===== src/rtl/riscv_pkg.sv =====
// Shared core constants: datapath width, reset vector, instruction size and
// the base opcodes that decode switches on.
package riscv_pkg;

  localparam int unsigned XLEN       = 32;
  localparam logic [31:0] RESET_PC   = 32'h0000_0000;
  localparam int unsigned INST_BYTES = 4;

  typedef enum logic [6:0] {
    OPC_LOAD   = 7'b0000011,
    OPC_OP_IMM = 7'b0010011,
    OPC_AUIPC  = 7'b0010111,
    OPC_STORE  = 7'b0100011,
    OPC_OP     = 7'b0110011,
    OPC_LUI    = 7'b0110111,
    OPC_BRANCH = 7'b1100011,
    OPC_JALR   = 7'b1100111,
    OPC_JAL    = 7'b1101111,
    OPC_SYSTEM = 7'b1110011
  } opcode_e;

endpackage


===== src/rtl/fetch_unit_if.sv =====
// Fetch-stage bus bundle: instruction-memory request/response, the decode
// handoff and the execute redirect. master = fetch unit, slave = its environment.
interface fetch_unit_if #(
  parameter int unsigned XLEN = riscv_pkg::XLEN
);
  logic            imem_req_valid;
  logic            imem_req_ready;
  logic [XLEN-1:0] imem_req_addr;
  logic            imem_rsp_valid;
  logic [31:0]     imem_rsp_data;
  logic            inst_valid;
  logic            inst_ready;
  logic [31:0]     inst_data;
  logic [XLEN-1:0] inst_pc;
  logic            redirect_valid;
  logic [XLEN-1:0] redirect_pc;

  modport master (
    output imem_req_valid, imem_req_addr, inst_valid, inst_data, inst_pc,
    input  imem_req_ready, imem_rsp_valid, imem_rsp_data, inst_ready,
           redirect_valid, redirect_pc
  );

  modport slave (
    input  imem_req_valid, imem_req_addr, inst_valid, inst_data, inst_pc,
    output imem_req_ready, imem_rsp_valid, imem_rsp_data, inst_ready,
           redirect_valid, redirect_pc
  );
endinterface


===== src/rtl/fetch_fifo.sv =====
// Prefetch FIFO holding {pc, instruction} pairs; flush beats push and pop.
module fetch_fifo #(
  parameter int unsigned WIDTH = 64,
  parameter int unsigned DEPTH = 4,
  localparam int unsigned CW   = $clog2(DEPTH + 1),
  localparam int unsigned PW   = $clog2(DEPTH)
) (
  input  logic             clk,
  input  logic             reset,
  input  logic             push,
  input  logic             pop,
  input  logic             flush,
  input  logic [WIDTH-1:0] din,
  output logic [WIDTH-1:0] dout,
  output logic             full,
  output logic             empty,
  output logic [CW-1:0]    count
);

  logic [WIDTH-1:0] mem [DEPTH];
  logic [PW-1:0]    wr_ptr;
  logic [PW-1:0]    rd_ptr;

  always_ff @(posedge clk or posedge reset) begin
    if (reset) begin
      wr_ptr <= '0;
      rd_ptr <= '0;
      count  <= '0;
    end else if (flush) begin
      wr_ptr <= '0;
      rd_ptr <= '0;
      count  <= '0;
    end else begin
      if (push) wr_ptr <= wr_ptr + 1'b1;
      if (pop)  rd_ptr <= rd_ptr + 1'b1;
      count <= count + CW'(push) - CW'(pop);
    end
  end

  // Storage is left unreset; the consumer masks the head while empty.
  always_ff @(posedge clk) begin
    if (push && !flush) mem[wr_ptr] <= din;
  end

  assign dout  = mem[rd_ptr];
  assign full  = (count == CW'(DEPTH));
  assign empty = (count == '0);

endmodule


===== src/rtl/fetch_unit.sv =====
// Instruction fetch stage: owns the fetch PC, issues credit-limited word
// requests, buffers in-order responses and hands {pc, inst} to decode.
module fetch_unit #(
  parameter int unsigned          XLEN     = riscv_pkg::XLEN,
  parameter int unsigned          DEPTH    = 4,
  parameter logic [XLEN-1:0]      RESET_PC = XLEN'(riscv_pkg::RESET_PC)
) (
  input  logic         clk,
  input  logic         reset,
  fetch_unit_if.master bus
);
  import riscv_pkg::*;

  localparam int unsigned     CW  = $clog2(DEPTH + 1);
  localparam int unsigned     EW  = XLEN + 32;
  localparam logic [XLEN-1:0] INC = XLEN'(INST_BYTES);

  logic [XLEN-1:0] fetch_pc;
  logic [XLEN-1:0] rsp_pc;
  logic [XLEN-1:0] target;
  logic [CW-1:0]   pending;
  logic [CW-1:0]   discard;
  logic [CW-1:0]   count;
  logic [CW:0]     credit_used;
  logic            req_fire;
  logic            drop;
  logic            push;
  logic            pop;
  logic            full;
  logic            empty;
  logic [EW-1:0]   head;

  // Credit covers both buffered and in-flight words so a response always has a slot.
  assign credit_used = {1'b0, pending} + {1'b0, count};
  assign bus.imem_req_valid = !reset && !bus.redirect_valid
                              && (credit_used < (CW+1)'(DEPTH));
  assign bus.imem_req_addr  = fetch_pc;
  assign req_fire = bus.imem_req_valid && bus.imem_req_ready;

  assign drop   = bus.imem_rsp_valid && (discard != '0);
  assign push   = bus.imem_rsp_valid && !drop;
  assign pop    = bus.inst_valid && bus.inst_ready;
  assign target = bus.redirect_pc & ~XLEN'(3);

  assign bus.inst_valid = !empty;
  assign {bus.inst_pc, bus.inst_data} = empty ? '0 : head;

  always_ff @(posedge clk or posedge reset) begin
    if (reset) begin
      fetch_pc <= RESET_PC;
      rsp_pc   <= RESET_PC;
      pending  <= '0;
      discard  <= '0;
    end else begin
      pending <= pending + CW'(req_fire) - CW'(bus.imem_rsp_valid);
      if (bus.redirect_valid) begin
        // Every word still outstanding after this cycle belongs to the old stream.
        fetch_pc <= target;
        rsp_pc   <= target;
        discard  <= pending - CW'(bus.imem_rsp_valid);
      end else begin
        if (req_fire) fetch_pc <= fetch_pc + INC;
        if (push)     rsp_pc   <= rsp_pc + INC;
        if (drop)     discard  <= discard - 1'b1;
      end
    end
  end

  fetch_fifo #(
    .WIDTH (EW),
    .DEPTH (DEPTH)
  ) u_fifo (
    .clk   (clk),
    .reset (reset),
    .push  (push),
    .pop   (pop),
    .flush (bus.redirect_valid),
    .din   ({rsp_pc, bus.imem_rsp_data}),
    .dout  (head),
    .full  (full),
    .empty (empty),
    .count (count)
  );

  a_no_overflow: assert property (@(posedge clk) disable iff (reset)
    (push && !bus.redirect_valid) |-> (!full || pop));

endmodule


===== src/flat_wrapper.sv =====
// flat-port wrapper written by rule: the top's interface ports become plain ports
module fetch_unit_flat import riscv_pkg::*;
#(
  parameter int unsigned          XLEN     = riscv_pkg::XLEN,
  parameter int unsigned          DEPTH    = 4,
  parameter logic [XLEN-1:0]      RESET_PC = XLEN'(riscv_pkg::RESET_PC)
)
  (clk, reset, bus_imem_req_valid, bus_imem_req_addr, bus_inst_valid, bus_inst_data, bus_inst_pc, bus_imem_req_ready, bus_imem_rsp_valid, bus_imem_rsp_data, bus_inst_ready, bus_redirect_valid, bus_redirect_pc);
  fetch_unit_if #(.XLEN(XLEN)) bus_i ();
  input  logic clk;
  input  logic reset;
  output wire logic [$bits(bus_i.imem_req_valid)-1:0] bus_imem_req_valid;
  output wire logic [$bits(bus_i.imem_req_addr)-1:0] bus_imem_req_addr;
  output wire logic [$bits(bus_i.inst_valid)-1:0] bus_inst_valid;
  output wire logic [$bits(bus_i.inst_data)-1:0] bus_inst_data;
  output wire logic [$bits(bus_i.inst_pc)-1:0] bus_inst_pc;
  input wire logic [$bits(bus_i.imem_req_ready)-1:0] bus_imem_req_ready;
  input wire logic [$bits(bus_i.imem_rsp_valid)-1:0] bus_imem_rsp_valid;
  input wire logic [$bits(bus_i.imem_rsp_data)-1:0] bus_imem_rsp_data;
  input wire logic [$bits(bus_i.inst_ready)-1:0] bus_inst_ready;
  input wire logic [$bits(bus_i.redirect_valid)-1:0] bus_redirect_valid;
  input wire logic [$bits(bus_i.redirect_pc)-1:0] bus_redirect_pc;
  assign bus_imem_req_valid = bus_i.imem_req_valid;
  assign bus_imem_req_addr = bus_i.imem_req_addr;
  assign bus_inst_valid = bus_i.inst_valid;
  assign bus_inst_data = bus_i.inst_data;
  assign bus_inst_pc = bus_i.inst_pc;
  assign bus_i.imem_req_ready = bus_imem_req_ready;
  assign bus_i.imem_rsp_valid = bus_imem_rsp_valid;
  assign bus_i.imem_rsp_data = bus_imem_rsp_data;
  assign bus_i.inst_ready = bus_inst_ready;
  assign bus_i.redirect_valid = bus_redirect_valid;
  assign bus_i.redirect_pc = bus_redirect_pc;
  fetch_unit #(.XLEN(XLEN), .DEPTH(DEPTH), .RESET_PC(RESET_PC)) u_core (.clk(clk), .reset(reset), .bus(bus_i));
endmodule

===== config.mk =====
export PLATFORM = ihp-sg13g2
export DESIGN_NAME = fetch_unit_flat
export DESIGN_NICKNAME = d
export VERILOG_FILES = /design/src/rtl/riscv_pkg.sv /design/src/rtl/fetch_unit_if.sv /design/src/rtl/fetch_fifo.sv /design/src/rtl/fetch_unit.sv /design/src/flat_wrapper.sv
export SDC_FILE = /design/constraint.sdc
export NUM_CORES = 1
export LEC_CHECK = 0
export BUFFER_PORTS_ARGS = -buffer_cell sg13g2_buf_4
export CORE_UTILIZATION = 35
export CTS_BUF_LIST = sg13g2_buf_8
export DETAILED_ROUTE_END_ITERATION = 10
export PLACE_DENSITY_LB_ADDON = 0.12
export SLEW_MARGIN = 30
export SYNTH_ARGS = -nofsm -noshare
export SYNTH_HDL_FRONTEND = slang
export SYNTH_SLANG_ARGS = --single-unit

===== constraint.sdc =====
create_clock -name clk -period 2.45 [get_ports clk]
set_input_delay 0.245 -clock clk [delete_from_list [all_inputs] [get_ports clk]]
set_output_delay 0.245 -clock clk [all_outputs]
set_load 0.02 [all_outputs]

# --- Word level (Yosys, flattened, before mapping) ---
# Memory sizes are Yosys's and may differ from the RTL's.
# Cells that the tools add are included.
op_classes:
  addsub: 11
  n_mux: 14
  reduce_logical: 17
  n_lt_le_gt_ge: 1
ops:
  columns: ["cell", "n"]
  rows:
  - ["32-bit two-way mux", 4]
  - ["32-bit by 3-bit adder with 32-bit output (second input constant)", 2]
  - ["64-bit two-way mux", 1]
  - ["3-bit two-way mux", 3]
  - ["3-bit by 1-bit subtractor with 3-bit output", 3]
  - ["2-bit two-way mux", 4]
  - ["2-bit nonzero test", 4]
  - ["1-bit logical AND", 7]
  - ["3-bit by 1-bit adder with 3-bit output", 2]
  - ["2-bit by 1-bit adder with 2-bit output (second input constant)", 2]
  - ["3-bit by 3-bit adder with 4-bit output", 1]
  - ["1-bit logical NOT", 4]
  - ["4-bit by 3-bit less-than comparator with 1-bit output (second input constant)", 1]
  - ["3-bit logical NOT", 1]
  - ["3-bit nonzero test", 1]
  - ["3-bit by 1-bit subtractor with 3-bit output (second input constant)", 1]
  - ["1-bit two-way mux", 2]
totals:
  memories: 1
  output_inout_bits: 98
  register_bits: 77
  mem_bits_rw: 256
  wordCells: 51
  input_bits: 70
memory_table:
  columns: ["name", "words", "word_bits", "read_ports", "rd_ports_with_merged_regs", "write_ports", "line_no", "rtl"]
  rows:
  - ["u_core.u_fifo.mem", 4, 64, 1, 0, 1, "fetch_fifo.sv:20", "logic [WIDTH-1:0] mem [DEPTH];"]

# --- Longest topological paths before layout ---
# Gate-level depths: netlist of run 1.
logic_depth:
  ltp_word: 7
  depth_mapped: 8
  mapped_depth_nobuf: 5

# --- By module ---
# A second synthesis of run 1 with hierarchy kept.
unflattened:
  hier_cells: 1179
  hier_area_um2: 29523.6
by_module_without_submodules:
  columns: ["module", "area_per_inst_um2", "cells_per_inst", "instances"]
  rows:
  - ["fetch_fifo", 21725.6, 664, 1]
  - ["fetch_unit", 7798.0, 515, 1]

# --- Worst setup path after synthesis of run 1 ---
# OpenSTA, ideal clock, no wires.
synth_timing:
  kind: "register -> output"
  start: "register u_core.u_fifo.rd_ptr[0]"
  end: "output bus_inst_data[10]"
  stages_incl_launch_ff: 5
  path_slack_ns: 1.027
  n_path_buf: 2
  t_arrival_ns: 1.178
  required_ns: 2.205
  cell_sequence: "dfrbpq_1 -> buf_1 -> buf_1 -> mux4_1 -> and2_1"
synth_between:
  elab_chain_cells: 2
synth_rtl:
  columns: ["item", "line_no", "rtl"]
  rows:
  - ["start: declaration", "fetch_fifo.sv:22", "logic [PW-1:0] rd_ptr;"]
  - ["start signal: assignment", "fetch_fifo.sv:35", "if (pop) rd_ptr <= rd_ptr + 1'b1;"]
  - ["memory read 4 x 64 bit", null, null]
  - ["64-bit two-way mux", "fetch_unit.sv:46", "assign {bus.inst_pc, bus.inst_data} = empty ? '0 : head;"]
  - ["end: declaration", "flat_wrapper.sv:15", "output wire logic [$bits(bus_i.inst_data)-1:0] bus_inst_data;"]
# Every way passes these cells.

# --- Worst setup path after layout of run 1 ---
layout_timing:
  start: "register u_core.u_fifo.count[1]"
  end: "output bus_inst_pc[2]"
layout_between:
  elab_chain_cells: 2
layout_rtl:
  columns: ["item", "line_no", "rtl"]
  rows:
  - ["start: declaration", "fetch_fifo.sv:17", "output logic [CW-1:0] count"]
  - ["start signal: assignment", "fetch_fifo.sv:36", "count <= count + CW'(push) - CW'(pop);"]
  - ["3-bit logical NOT", "fetch_fifo.sv:47", "assign empty = (count == '0);"]
  - ["64-bit two-way mux", "fetch_unit.sv:46", null]
  - ["end: declaration", "flat_wrapper.sv:16", "output wire logic [$bits(bus_i.inst_pc)-1:0] bus_inst_pc;"]
# Every way passes these cells.

==> summary.md, run 1 <==
| Metric | Value |
|---|---|
| Top post-synthesis cells by area | dfrbpq_1 (56%), mux2_1 (17%), mux4_1 (8.4%) |
| Antenna violations before repair | 0 |
| Clk root buf | buf_8 |
| Worst setup path start | u_core.u_fifo.count[1]$_DFF_PP0_ |
| First-pass GRT wire length | 82.59 mm |
| Hold Path Class | input port to flip-flop |
| Status | complete, no violations |
| Final setup viols | 0 |
| Avg Synthesized Cell Area | 23.52 sq um |
| Clk sinks | 321 |
| Hold_ws | 0.1046 ns |
| Initial cell density of the core | 0.3553 |
| Switching power | 0.003006 W |
| Worst r2r src | u_core.bus.imem_req_addr[7]$_DFFE_PP0P_ |
| Die area | 101400 sq um |
| RSZ-0062 raised after global routing | no |
| Floorplan row count | 74 |
| Seq/Total Area, Yosys | 0.5596 |
| Fin. Hold Viols | 0 |
| WP data required | 2.20 ns |
| Via count | 9837 |
| Max cap viols | 0 |
| Via/cell ratio | 5.894 |
| Switching share of power | 0.1964 |
| Hold Crit Depth | 2 |
| Pin count of the biggest net entering global routing | 9 |
| Metal4 routed WL | 474 um |
| Core Box Area | 79080 sq um |
| Most common library cells after synthesis | dfrbpq_1 (321), mux2_1 (270), and2_1 (79) |
| Rel. slew slack | 0.7973 |
| Most common cell in the netlist | dfrbpq_1 |
| Post-layout net count | 1732 |
| Initial drt markers | 357 |
| Crit end category | output port |
| CTS buffer count | 50 |
| Clock buffer depth | 3 |
| Logic pwr share | 0.190 |
| Max Clk Rate | 0.5308 GHz |
| Hpwl dp | 41.72 mm |
| Final ANT Viol Nets | 0 |
| WL final | 54.60 mm |
| Clock skew | 0.008408 ns |
| Drt first pass iters | 4 |
| Ports | 168 |
| CTS clock-pin slew for the worst setup and hold paths | 0.03 ns |
| Area Growth Syn to Fin | 19.47% |
| Cell variety after synth | 35 |
| Worst-skew pair later-pin latency | 0.31 ns |
| Gr usage total | 0.07052 |
| CTS HTree Levels | 3 |
| # Taps | 0 |
| GR Overflow Total | 0 |
| Synth area leader | dfrbpq_1 |
| CTS tree | done |
| Arrival time at the worst endpoint | 1.64 ns |
| Via count of the first global-routing pass | 11060 |
| Setup_tns | 0 ns |
| Max-fanout violation count | 0 |
| Ys flop type | dfrbpq_1 |
| Setup Crit Path Kind | flip-flop to output port |
| Worst IR Drop VDD | 0.006508 V |
| Flop pwr share | 0.607 |
| Residual DRC | 0 |
| Hold Buf Count CTS | 0 |
| PostCTS Resize Cnt | 0 |
| Max Slew Vio Count | 0 |
| Worst slew pin tran | 0.5082 ns |
| Max layer used | Metal4 |
| Final period util | 0.7690 |
| P_int | 0.01230 W |
| Port bufs | 161 |
| Fin util | 0.4245 |
| Syn Inst Count | 1195 |
| Tmin final | 1.884 ns |
| Layout cell share with drive strength beyond 1 | 0.1462 |
| Final Wtd Congestion | 0.5211 |
| Mapped cell area | 28100 sq um |
| Leakage | 3048 nW |
| #FFs+latches synth | 321 |
| Critical-path maximum fanout | 8 |
| Die width | 318.4 um |
| FF-to-FF path depth | 5 |
| Startpoint Class | flip-flop |
| Pwr per Cell Area | 455.9 nW/um^2 |
| Overall die height | 318.4 um |
| Hold wc startpoint | bus_redirect_valid |
| Metal3 wire length | 26.53 mm |
| Clk pwr share | 0.203 |
| Yosys Warn Count | 1 |
| Post-CTS setup buffers | 0 |
| Share of the synthesized area in the top cell type | 0.5596 |
| Antenna fix cells | 0 |
| Metal2 wire length | 27.59 mm |
| Avg WL per Cell | 32.71 um |
worst max-delay path, stage by stage, from the launching register on:
cell and delay (ns):
dfrbpq_1 0.26, or3_1 0.40, buf_2 0.27, buf_1 0.16
and2_1 0.13, buf_4 0.11
power groups by stage:
stage | clock (W) | sequential, W | combinational, W
finish | 0.00310 | 0.00930 | 0.00291
global route | 0.00334 | 0.00941 | 0.00318
CTS | 0.00315 | 0.00931 | 0.00297
detailed placement | 0 | 0.00939 | 0.00295
global placement | 0 | 0.00937 | 0.00294
floorplan | 0 | 0.00916 | 0.00218
cell families (layout without fill, tap and decap cells):
kind of cell              after synthesis  count (layout)  synth area share
other                                   2             252         0.0005165
DFF                                   321             321            0.5596
AOI/OAI and AO/OA                      80              80           0.02820
xor gates and xnor gates               37              37           0.01911
and+or+nand+nor                       282             282           0.09369
buffers and inverters                 141             365           0.04048
muxes                                 332             332            0.2584
path summary, 6_finish.rpt:
path                                                       endpoint  slack [ns]
max in group asynchronous  u_core.bus.imem_req_addr[18]$_DFFE_PP0P_        1.64
setup reg to reg           u_core.bus.imem_req_addr[21]$_DFFE_PP0P_        0.65
hold / removal                  u_core.u_fifo.wr_ptr[0]$_DFFE_PP0P_        0.10
setup / recovery                                     bus_inst_pc[2]        0.57
min in group asynchronous   u_core.bus.imem_req_addr[8]$_DFFE_PP0P_        0.20
hold reg to reg                  u_core.u_fifo.mem[0][10]$_DFFE_PP_        0.32
state kept, by name, summed over array words and instances (netlist names):
register / count
u_core.bus.imem_req_addr: 30
u_core.u_fifo.count: 3
u_core.u_fifo.wr_ptr: 2
u_core.rsp_pc: 30
u_core.u_fifo.mem: 248
u_core.discard: 3
u_core.u_fifo.rd_ptr: 2
u_core.pending: 3
area by class of cell:
type | instances | area [sq um]
fill | 4641 | 45510
multi-input combinational | 731 | 11220
sequential | 321 | 15730
inverter | 24 | 130.6
clock buffer | 57 | 1344
timing repair buffer | 282 | 3295
tie | 252 | 1829
clock inverter | 2 | 23.59
placed cells by master (no fill, tap or decap), drive strengths merged, types with 30 or more instances in the layout:
cell and n:
buf 339, dfrbpq 321, mux2 270, tiehi 248, and2 79, mux4 62
nand2 53, o21ai 47, nor2 31, nand3 30
metal layers:
metal   vias to the layer above  global-route usage
Metal5                        -                   0
Metal4                        0                   0
Metal3                       35              0.1245
Metal2                     4526              0.1604
Metal1                     5276                   -
metrics by stage:
stage	area (sq um)	setup slack, ns	instances	total power [W]
final	33570	0.5660	1669	0.01531
after global routing	33570	0.3308	1669	0.01593
after CTS	33570	0.4393	1669	0.01544
after detailed placement	32200	0.5332	1610	0.01234
after global placement	32200	0.5232	1610	0.01231
after floorplan	29920	0.7260	1445	0.01135
Power figures use the tool's default switching activity.
==> run 2, diff against run 1 <==
==> constraint.sdc (replaced) <==
create_clock -name clk -period 1.74 [get_ports clk]
set_input_delay 0.174 -clock clk [delete_from_list [all_inputs] [get_ports clk]]
set_output_delay 0.174 -clock clk [all_outputs]
set_load 0.02 [all_outputs]
==> summary.md, run 2 (same netlist as run 1, synthesis figures left out) <==
| Metric | Value |
|---|---|
| Status | complete, no violations |
| Setup_tns | 0 ns (unchanged) |
| Arrival time at the worst endpoint | 1.42 ns (-0.22 ns) |
| Antenna violations before repair | 0 (unchanged) |
| Hold Path Class | input port to flip-flop |
| Metal2 wire length | 28.25 mm (+2.4%) |
| Setup Crit Path Kind | flip-flop to output port |
| Initial drt markers | 381 (+6.7%) |
| Pwr per Cell Area | 633.6 nW/um^2 (+39%) |
| Worst setup path start | u_core.u_fifo.rd_ptr[0]$_DFFE_PP0P_ |
| Max Slew Vio Count | 0 (unchanged) |
| Largest register FFs | 248 (unchanged) |
| Clock buffer depth | 3 (unchanged) |
| CTS HTree Levels | 3 (unchanged) |
| Tot Pwr | 0.02160 W (+41%) |
| Hold Crit Depth | 3 (+1) |
| WP data required | 1.57 ns (-0.63 ns) |
| Clk root buf | buf_8 |
| Layout cell share with drive strength beyond 1 | 0.1594 (+0.01324) |
| Commonest non-fill, non-tap cell in the layout | dfrbpq_1 |
| Drt first pass iters | 4 (unchanged) |
| Crit end category | output port |
| Avg WL per Cell | 32.24 um (-1.4%) |
| Die width | 318.4 um (unchanged) |
| Fin util | 0.4311 (+0.006539) |
| Pin count of the biggest net entering global routing | 9 (unchanged) |
| Floorplan row count | 74 (unchanged) |
| Worst slew pin tran | 0.3838 ns (-0.1244 ns) |
| Max Clk Rate | 0.6287 GHz |
| FF-to-FF path depth | 9 (+4) |
| Initial cell density of the core | 0.3553 (unchanged) |
| Clk sinks | 321 (unchanged) |
| Critical-path maximum fanout | 8 (unchanged) |
| Via/cell ratio | 5.872 (-0.38%) |
| Antenna fix cells | 0 (unchanged) |
| GR Overflow Total | 0 (unchanged) |
| Metal3 wire length | 26.53 mm (unchanged) |
| Final worst slack | 0.1495 ns (-0.4165 ns) |
| Post-layout net count | 1769 (+2.1%) |
| CTS clock-pin slew for the worst setup and hold paths | 0.03 ns (about the same) |
| Overall die height | 318.4 um (unchanged) |
| Leakage | 3022 nW (-0.83%) |
| Via count | 10020 (+1.8%) |
| Final Wtd Congestion | 0.5206 (about the same) |
| P_int | 0.01739 W (+41%) |
| Worst-skew pair later-pin latency | 0.31 ns (about the same) |
| Crit-path cells | buf_8 -> buf_1 -> buf_2 -> mux4_1 -> and2_1 -> buf_4 |
| Clock skew | 0.009125 ns (+0.0007175 ns) |
| Flop pwr share | 0.604 (-0.003) |
| Rel. slew slack | 0.8469 (+0.04962) |
| Clk pwr share | 0.199 (-0.004) |
| # fillers | 4624 (-0.37%) |
| Port bufs | 161 (unchanged) |
| Logic pwr share | 0.196 (+0.006) |
| WL final | 55.01 mm (+0.75%) |
| CTS buffer count | 50 (unchanged) |
| Ports | 168 (unchanged) |
| CTS tree | done |
| Gr usage total | 0.07111 (+0.0005859) |
| Max cap viols | 0 (unchanged) |
| Worst IR Drop VDD | 0.008541 V (+31%) |
| Max-fanout violation count | 0 (unchanged) |
| Crit-path slowest cell | mux4_1 |
| Worst r2r src | u_core.rsp_pc[4]$_DFFE_PP0P_ |
| Biggest register | u_core.u_fifo.mem |
| Core Box Area | 79080 sq um (unchanged) |
| Via count of the first global-routing pass | 11170 (+1.0%) |
| Slowest stage delay, CP | 0.28 ns (-0.12 ns) |
| Post-place setup slack | 0.1899 ns (-0.3433 ns) |
| Final ANT Viol Nets | 0 (unchanged) |
| Final setup viols | 0 (unchanged) |
| # Taps | 0 (unchanged) |
| Area Growth Syn to Fin | 21.31% |
| Startpoint Class | flip-flop |
| Residual DRC | 0 (unchanged) |
| Fin. Hold Viols | 0 (unchanged) |
| Metal4 routed WL | 222 um (-53%) |
| Tmin final | 1.591 ns |
| Hpwl dp | 42.59 mm (+2.1%) |
| RSZ-0062 raised after global routing | no |
| Die area | 101400 sq um (unchanged) |
| Switching share of power | 0.1946 (-0.001821) |
| Hold wc startpoint | bus_redirect_pc[5] |
| Final period util | 0.9141 |
| Most frequent cells in the layout | dfrbpq_1 (321), mux2_1 (270), tiehi (248) |
| Switching power | 0.004203 W (+40%) |
| First-pass GRT wire length | 83.59 mm (+1.2%) |
## run 2: what timing repair did
item | CTS | global route
setup buffers | 0 | 0
endpoints found under the setup margin | 0 | 11
hold buffers | 0 | 0
resized for setup | 0 | 5
## run 2: worst paths after layout
kind                            slack (ns)                                       to
worst max-delay path                  0.15                         bus_inst_data[9]
worst min-delay path                  0.05             u_core.rsp_pc[5]$_DFFE_PP0P_
worst max register to register        0.21            u_core.rsp_pc[21]$_DFFE_PP0P_
worst min register to register        0.32       u_core.u_fifo.mem[1][36]$_DFFE_PP_
max in group asynchronous             1.08             u_core.rsp_pc[6]$_DFFE_PP0P_
min in group asynchronous             0.15  u_core.bus.imem_req_addr[2]$_DFFE_PP0P_
## run 2: layout make-up
| class | instances | area (sq um) | share of cell area |
|---|---|---|---|
| clock inverters | 2 | 23.59 | 0.0006919 |
| repair buffers | 319 | 3812 | 0.1118 |
| inverters | 24 | 130.6 | 0.003832 |
| flip-flops and latches | 321 | 15730 | 0.4613 |
| clock buffers | 57 | 1344 | 0.03944 |
| multi-input cells | 731 | 11220 | 0.3293 |
| tie cells | 252 | 1829 | 0.05365 |
## run 2: power groups by stage
stage | clock (W) | combinational [W] | sequential, W
after floorplan | 0 | 0.00307 | 0.0129
after global routing | 0.00469 | 0.00462 | 0.0132
final | 0.00431 | 0.00424 | 0.0131
after global placement | 0 | 0.00427 | 0.0131
after detailed placement | 0 | 0.00429 | 0.0132
after CTS | 0.00442 | 0.00432 | 0.0131
## run 2: per-layer routing
| metal | part of all wire | up-vias | global-route usage |
|---|---|---|---|
| Metal4 | 0.0040 | 0 | 0 |
| Metal3 | 0.48 | 52 | 0.1245 |
| Metal5 | 0 | - | 0 |
| Metal1 | - | 5370 | - |
| Metal2 | 0.51 | 4595 | 0.1630 |
## run 2: metrics by stage
stage | hold WS (ns) | cell area [sq um] | instances
after floorplan | 0.2734 | 29920 | 1445
after detailed placement | 0.3092 | 32710 | 1647
after global routing | 0.002729 | 34090 | 1706
final | 0.05140 | 34090 | 1706
after CTS | 0.008494 | 34080 | 1706
after global placement | 0.3077 | 32690 | 1645
## run 2: worst max-delay path, delay by kind of cell (launching register included)
family | cells | cell delay (ns)
flops | 1 | 0.20
simple gates | 1 | 0.08
buf+inv | 4 | 0.53
mux | 1 | 0.28
==> run 3, diff against run 2 <==
--- a/config.mk
+++ b/config.mk
@@ -6,6 +6,7 @@
 export NUM_CORES = 1
 export LEC_CHECK = 0
 export BUFFER_PORTS_ARGS = -buffer_cell sg13g2_buf_4
+export CORE_MARGIN = 35
 export CORE_UTILIZATION = 35
 export CTS_BUF_LIST = sg13g2_buf_8
 export DETAILED_ROUTE_END_ITERATION = 10
==> summary.md, run 3 (same netlist as run 1, synthesis figures left out) <==
| Metric | Value |
|---|---|
| Multi-input gate area | 11230 sq um (about the same) |
| Design area | 34080 sq um (about the same) |
| Avg WL per Cell | 33.48 um (+3.8%) |
| Pin count of the biggest net entering global routing | 9 (unchanged) |
| Tmin final | 1.573 ns (-0.01755 ns) |
| Final setup viols | 0 (unchanged) |
| Via count of the first global-routing pass | 11240 (+0.60%) |
| Port bufs | 161 (unchanged) |
| Final Wtd Congestion | 0.5377 (+3.3%) |
| Leakage | 3037 nW (+0.48%) |
| CTS tree | done |
| First-pass GRT wire length | 85.36 mm (+2.1%) |
| Final ANT Viol Nets | 0 (unchanged) |
| Clk root buf | buf_8 |
| Hpwl dp | 44.47 mm (+4.4%) |
| Max Slew Vio Count | 0 (unchanged) |
| Sequential cell area | 15730 sq um (unchanged) |
| Die width | 353.4 um (+11%) |
| # fillers | 4624 (unchanged) |
| Hold Buf Count CTS | 0 (unchanged) |
| Clock buffer depth | 3 (unchanged) |
| Commonest non-fill, non-tap cell in the layout | dfrbpq_1 |
| Arrival time at the worst endpoint | 1.40 ns (-0.02 ns) |
| # Taps | 0 (unchanged) |
| Startpoint Class | flip-flop |
| Overall die height | 353.4 um (+11%) |
| Most frequent cells in the layout | dfrbpq_1 (321), mux2_1 (270), tiehi (248) |
| Initial cell density of the core | 0.3547 (-0.0006023) |
| Die area | 124900 sq um (+23%) |
| Drt first pass iters | 4 (unchanged) |
| Fin. Hold Viols | 0 (unchanged) |
| Residual DRC | 0 (unchanged) |
| Post-layout net count | 1757 (-0.68%) |
| Via/cell ratio | 5.813 (-0.99%) |
| Setup_tns | 0 ns (unchanged) |
| Via count | 9848 (-1.7%) |
| Metal3 usage | 0.1161 (-0.008407) |
| CTS buffer count | 50 (unchanged) |
| GR Overflow Total | 0 (unchanged) |
| WL final | 56.71 mm (+3.1%) |
| Buf/Inv on CP | 3 (-1) |
| CTS HTree Levels | 3 (unchanged) |
| Rel. slew slack | 0.8426 (-0.004312) |
| Max Clk Rate | 0.6357 GHz (+1.1%) |
| Antenna fix cells | 0 (unchanged) |
| Gr usage total | 0.05897 (-0.01214) |
| Critical-path maximum fanout | 8 (unchanged) |
| Largest register FFs | 248 (unchanged) |
| R2R Setup Slk | 0.23 ns (+0.02 ns) |
| Layout cell share with drive strength beyond 1 | 0.1635 (+0.004081) |
| Worst slew pin tran | 0.3947 ns (+0.01081 ns) |
| Crit end category | output port |
| Metal2 Use GR | 0.1193 (-0.04367) |
| Crit-path cells | buf_8 -> buf_2 -> mux4_1 -> and2_1 -> buf_4 |
| RSZ-0062 raised after global routing | no |
| Placed cell area | 32650 sq um (-0.17%) |
| Top Family by Delay on Critical Path | buffers and inverters |
| Status | complete, no violations |
| Metal4 usage | 0 (unchanged) |
| Core Box Area | 79220 sq um (+0.17%) |
| Ports | 168 (unchanged) |
| Pwr per Cell Area | 635.7 nW/um^2 (+0.33%) |
| Grt peak-use layer | Metal2 |
| CTS clock-pin slew for the worst setup and hold paths | 0.03 ns (about the same) |
| Area Growth Syn to Fin | 21.29% (about the same) |
| Antenna violations before repair | 0 (unchanged) |
| Clock skew | 0.01045 ns (+0.001324 ns) |
| Worst IR Drop VDD | 0.01155 V (+35%) |
| Slowest stage delay, CP | 0.29 ns (about the same) |
| WP data required | 1.57 ns (about the same) |
| Worst-skew pair later-pin latency | 0.31 ns (about the same) |
| Hold Path Class | input port to flip-flop |
| Clk sinks | 321 (unchanged) |
| Final period util | 0.9040 (-0.01009) |
| Floorplan row count | 74 (unchanged) |
| Max-fanout violation count | 0 (unchanged) |
| Setup Crit Path Kind | flip-flop to output port |
| Initial drt markers | 305 (-20%) |
| Biggest register | u_core.u_fifo.mem |
| Crit-path slowest cell | mux4_1 |
| Max cap viols | 0 (unchanged) |
## run 3: cell count changes in the layout (fill, tap and decap cells not counted), sizes merged
cell  change
buf      -12
## run 3: path summary, 6_finish.rpt
path                                                startpoint                                        to  depth (start not counted)
max                        u_core.u_fifo.rd_ptr[0]$_DFFE_PP0P_                           bus_inst_pc[30]                          5
min                                        bus_redirect_pc[12]  u_core.bus.imem_req_addr[12]$_DFFE_PP0P_                          3
max reg2reg                      u_core.rsp_pc[10]$_DFFE_PP0P_             u_core.rsp_pc[28]$_DFFE_PP0P_                          6
min reg2reg                 u_core.u_fifo.mem[2][46]$_DFFE_PP_        u_core.u_fifo.mem[2][46]$_DFFE_PP_                          1
max in group asynchronous                                reset  u_core.bus.imem_req_addr[19]$_DFFE_PP0P_                          4
min in group asynchronous                                reset             u_core.rsp_pc[16]$_DFFE_PP0P_                          2
## run 3: where the power goes
group | switching [W] | internal, W
clock network | 0.00195 | 0.00242
logic | 0.00162 | 0.00264
registers | 0.000669 | 0.0124
total | 0.00424 | 0.0174
## run 3: through the flow
step                      hold WS (ns)  instances  utilization  worst slack, ns  total power, W
final                          0.04407       1694       0.4303           0.1670         0.02167
after global routing          0.008637       1694       0.4303          0.01631         0.02259
after CTS                      0.01367       1692       0.4295          0.02167         0.02187
after detailed placement        0.3091       1633       0.4122           0.2248         0.01747
after global placement          0.3079       1633       0.4122           0.2447         0.01742
after floorplan                 0.2734       1445            -          0.08703         0.01598
## run 3: area by class of cell
class | count | share of cell area
clock inverters | 2 | 0.0006920
clock buffers | 57 | 0.03945
inverters | 24 | 0.003833
tie cells | 252 | 0.05366
flip-flops and latches | 321 | 0.4614
multi-input cells | 731 | 0.3294
repair buffers | 307 | 0.1116
## run 3: metal layers
metal	vias to the layer above	wire length, um
Metal1	5339	-
Metal2	4446	25590
Metal3	63	30790
Metal4	0	335
Metal5	-	0
## run 3: tightest hold or removal path: stages
cell and delay, ns:
buf_4 0.06, inv_1 0.03, a221oi_1 0.06
## run 3: timing repair
action,in CTS,in global routing
setup buffers,0,2
gates resized for setup,1,6
pin swaps,0,1
endpoints found under the setup margin,16,31
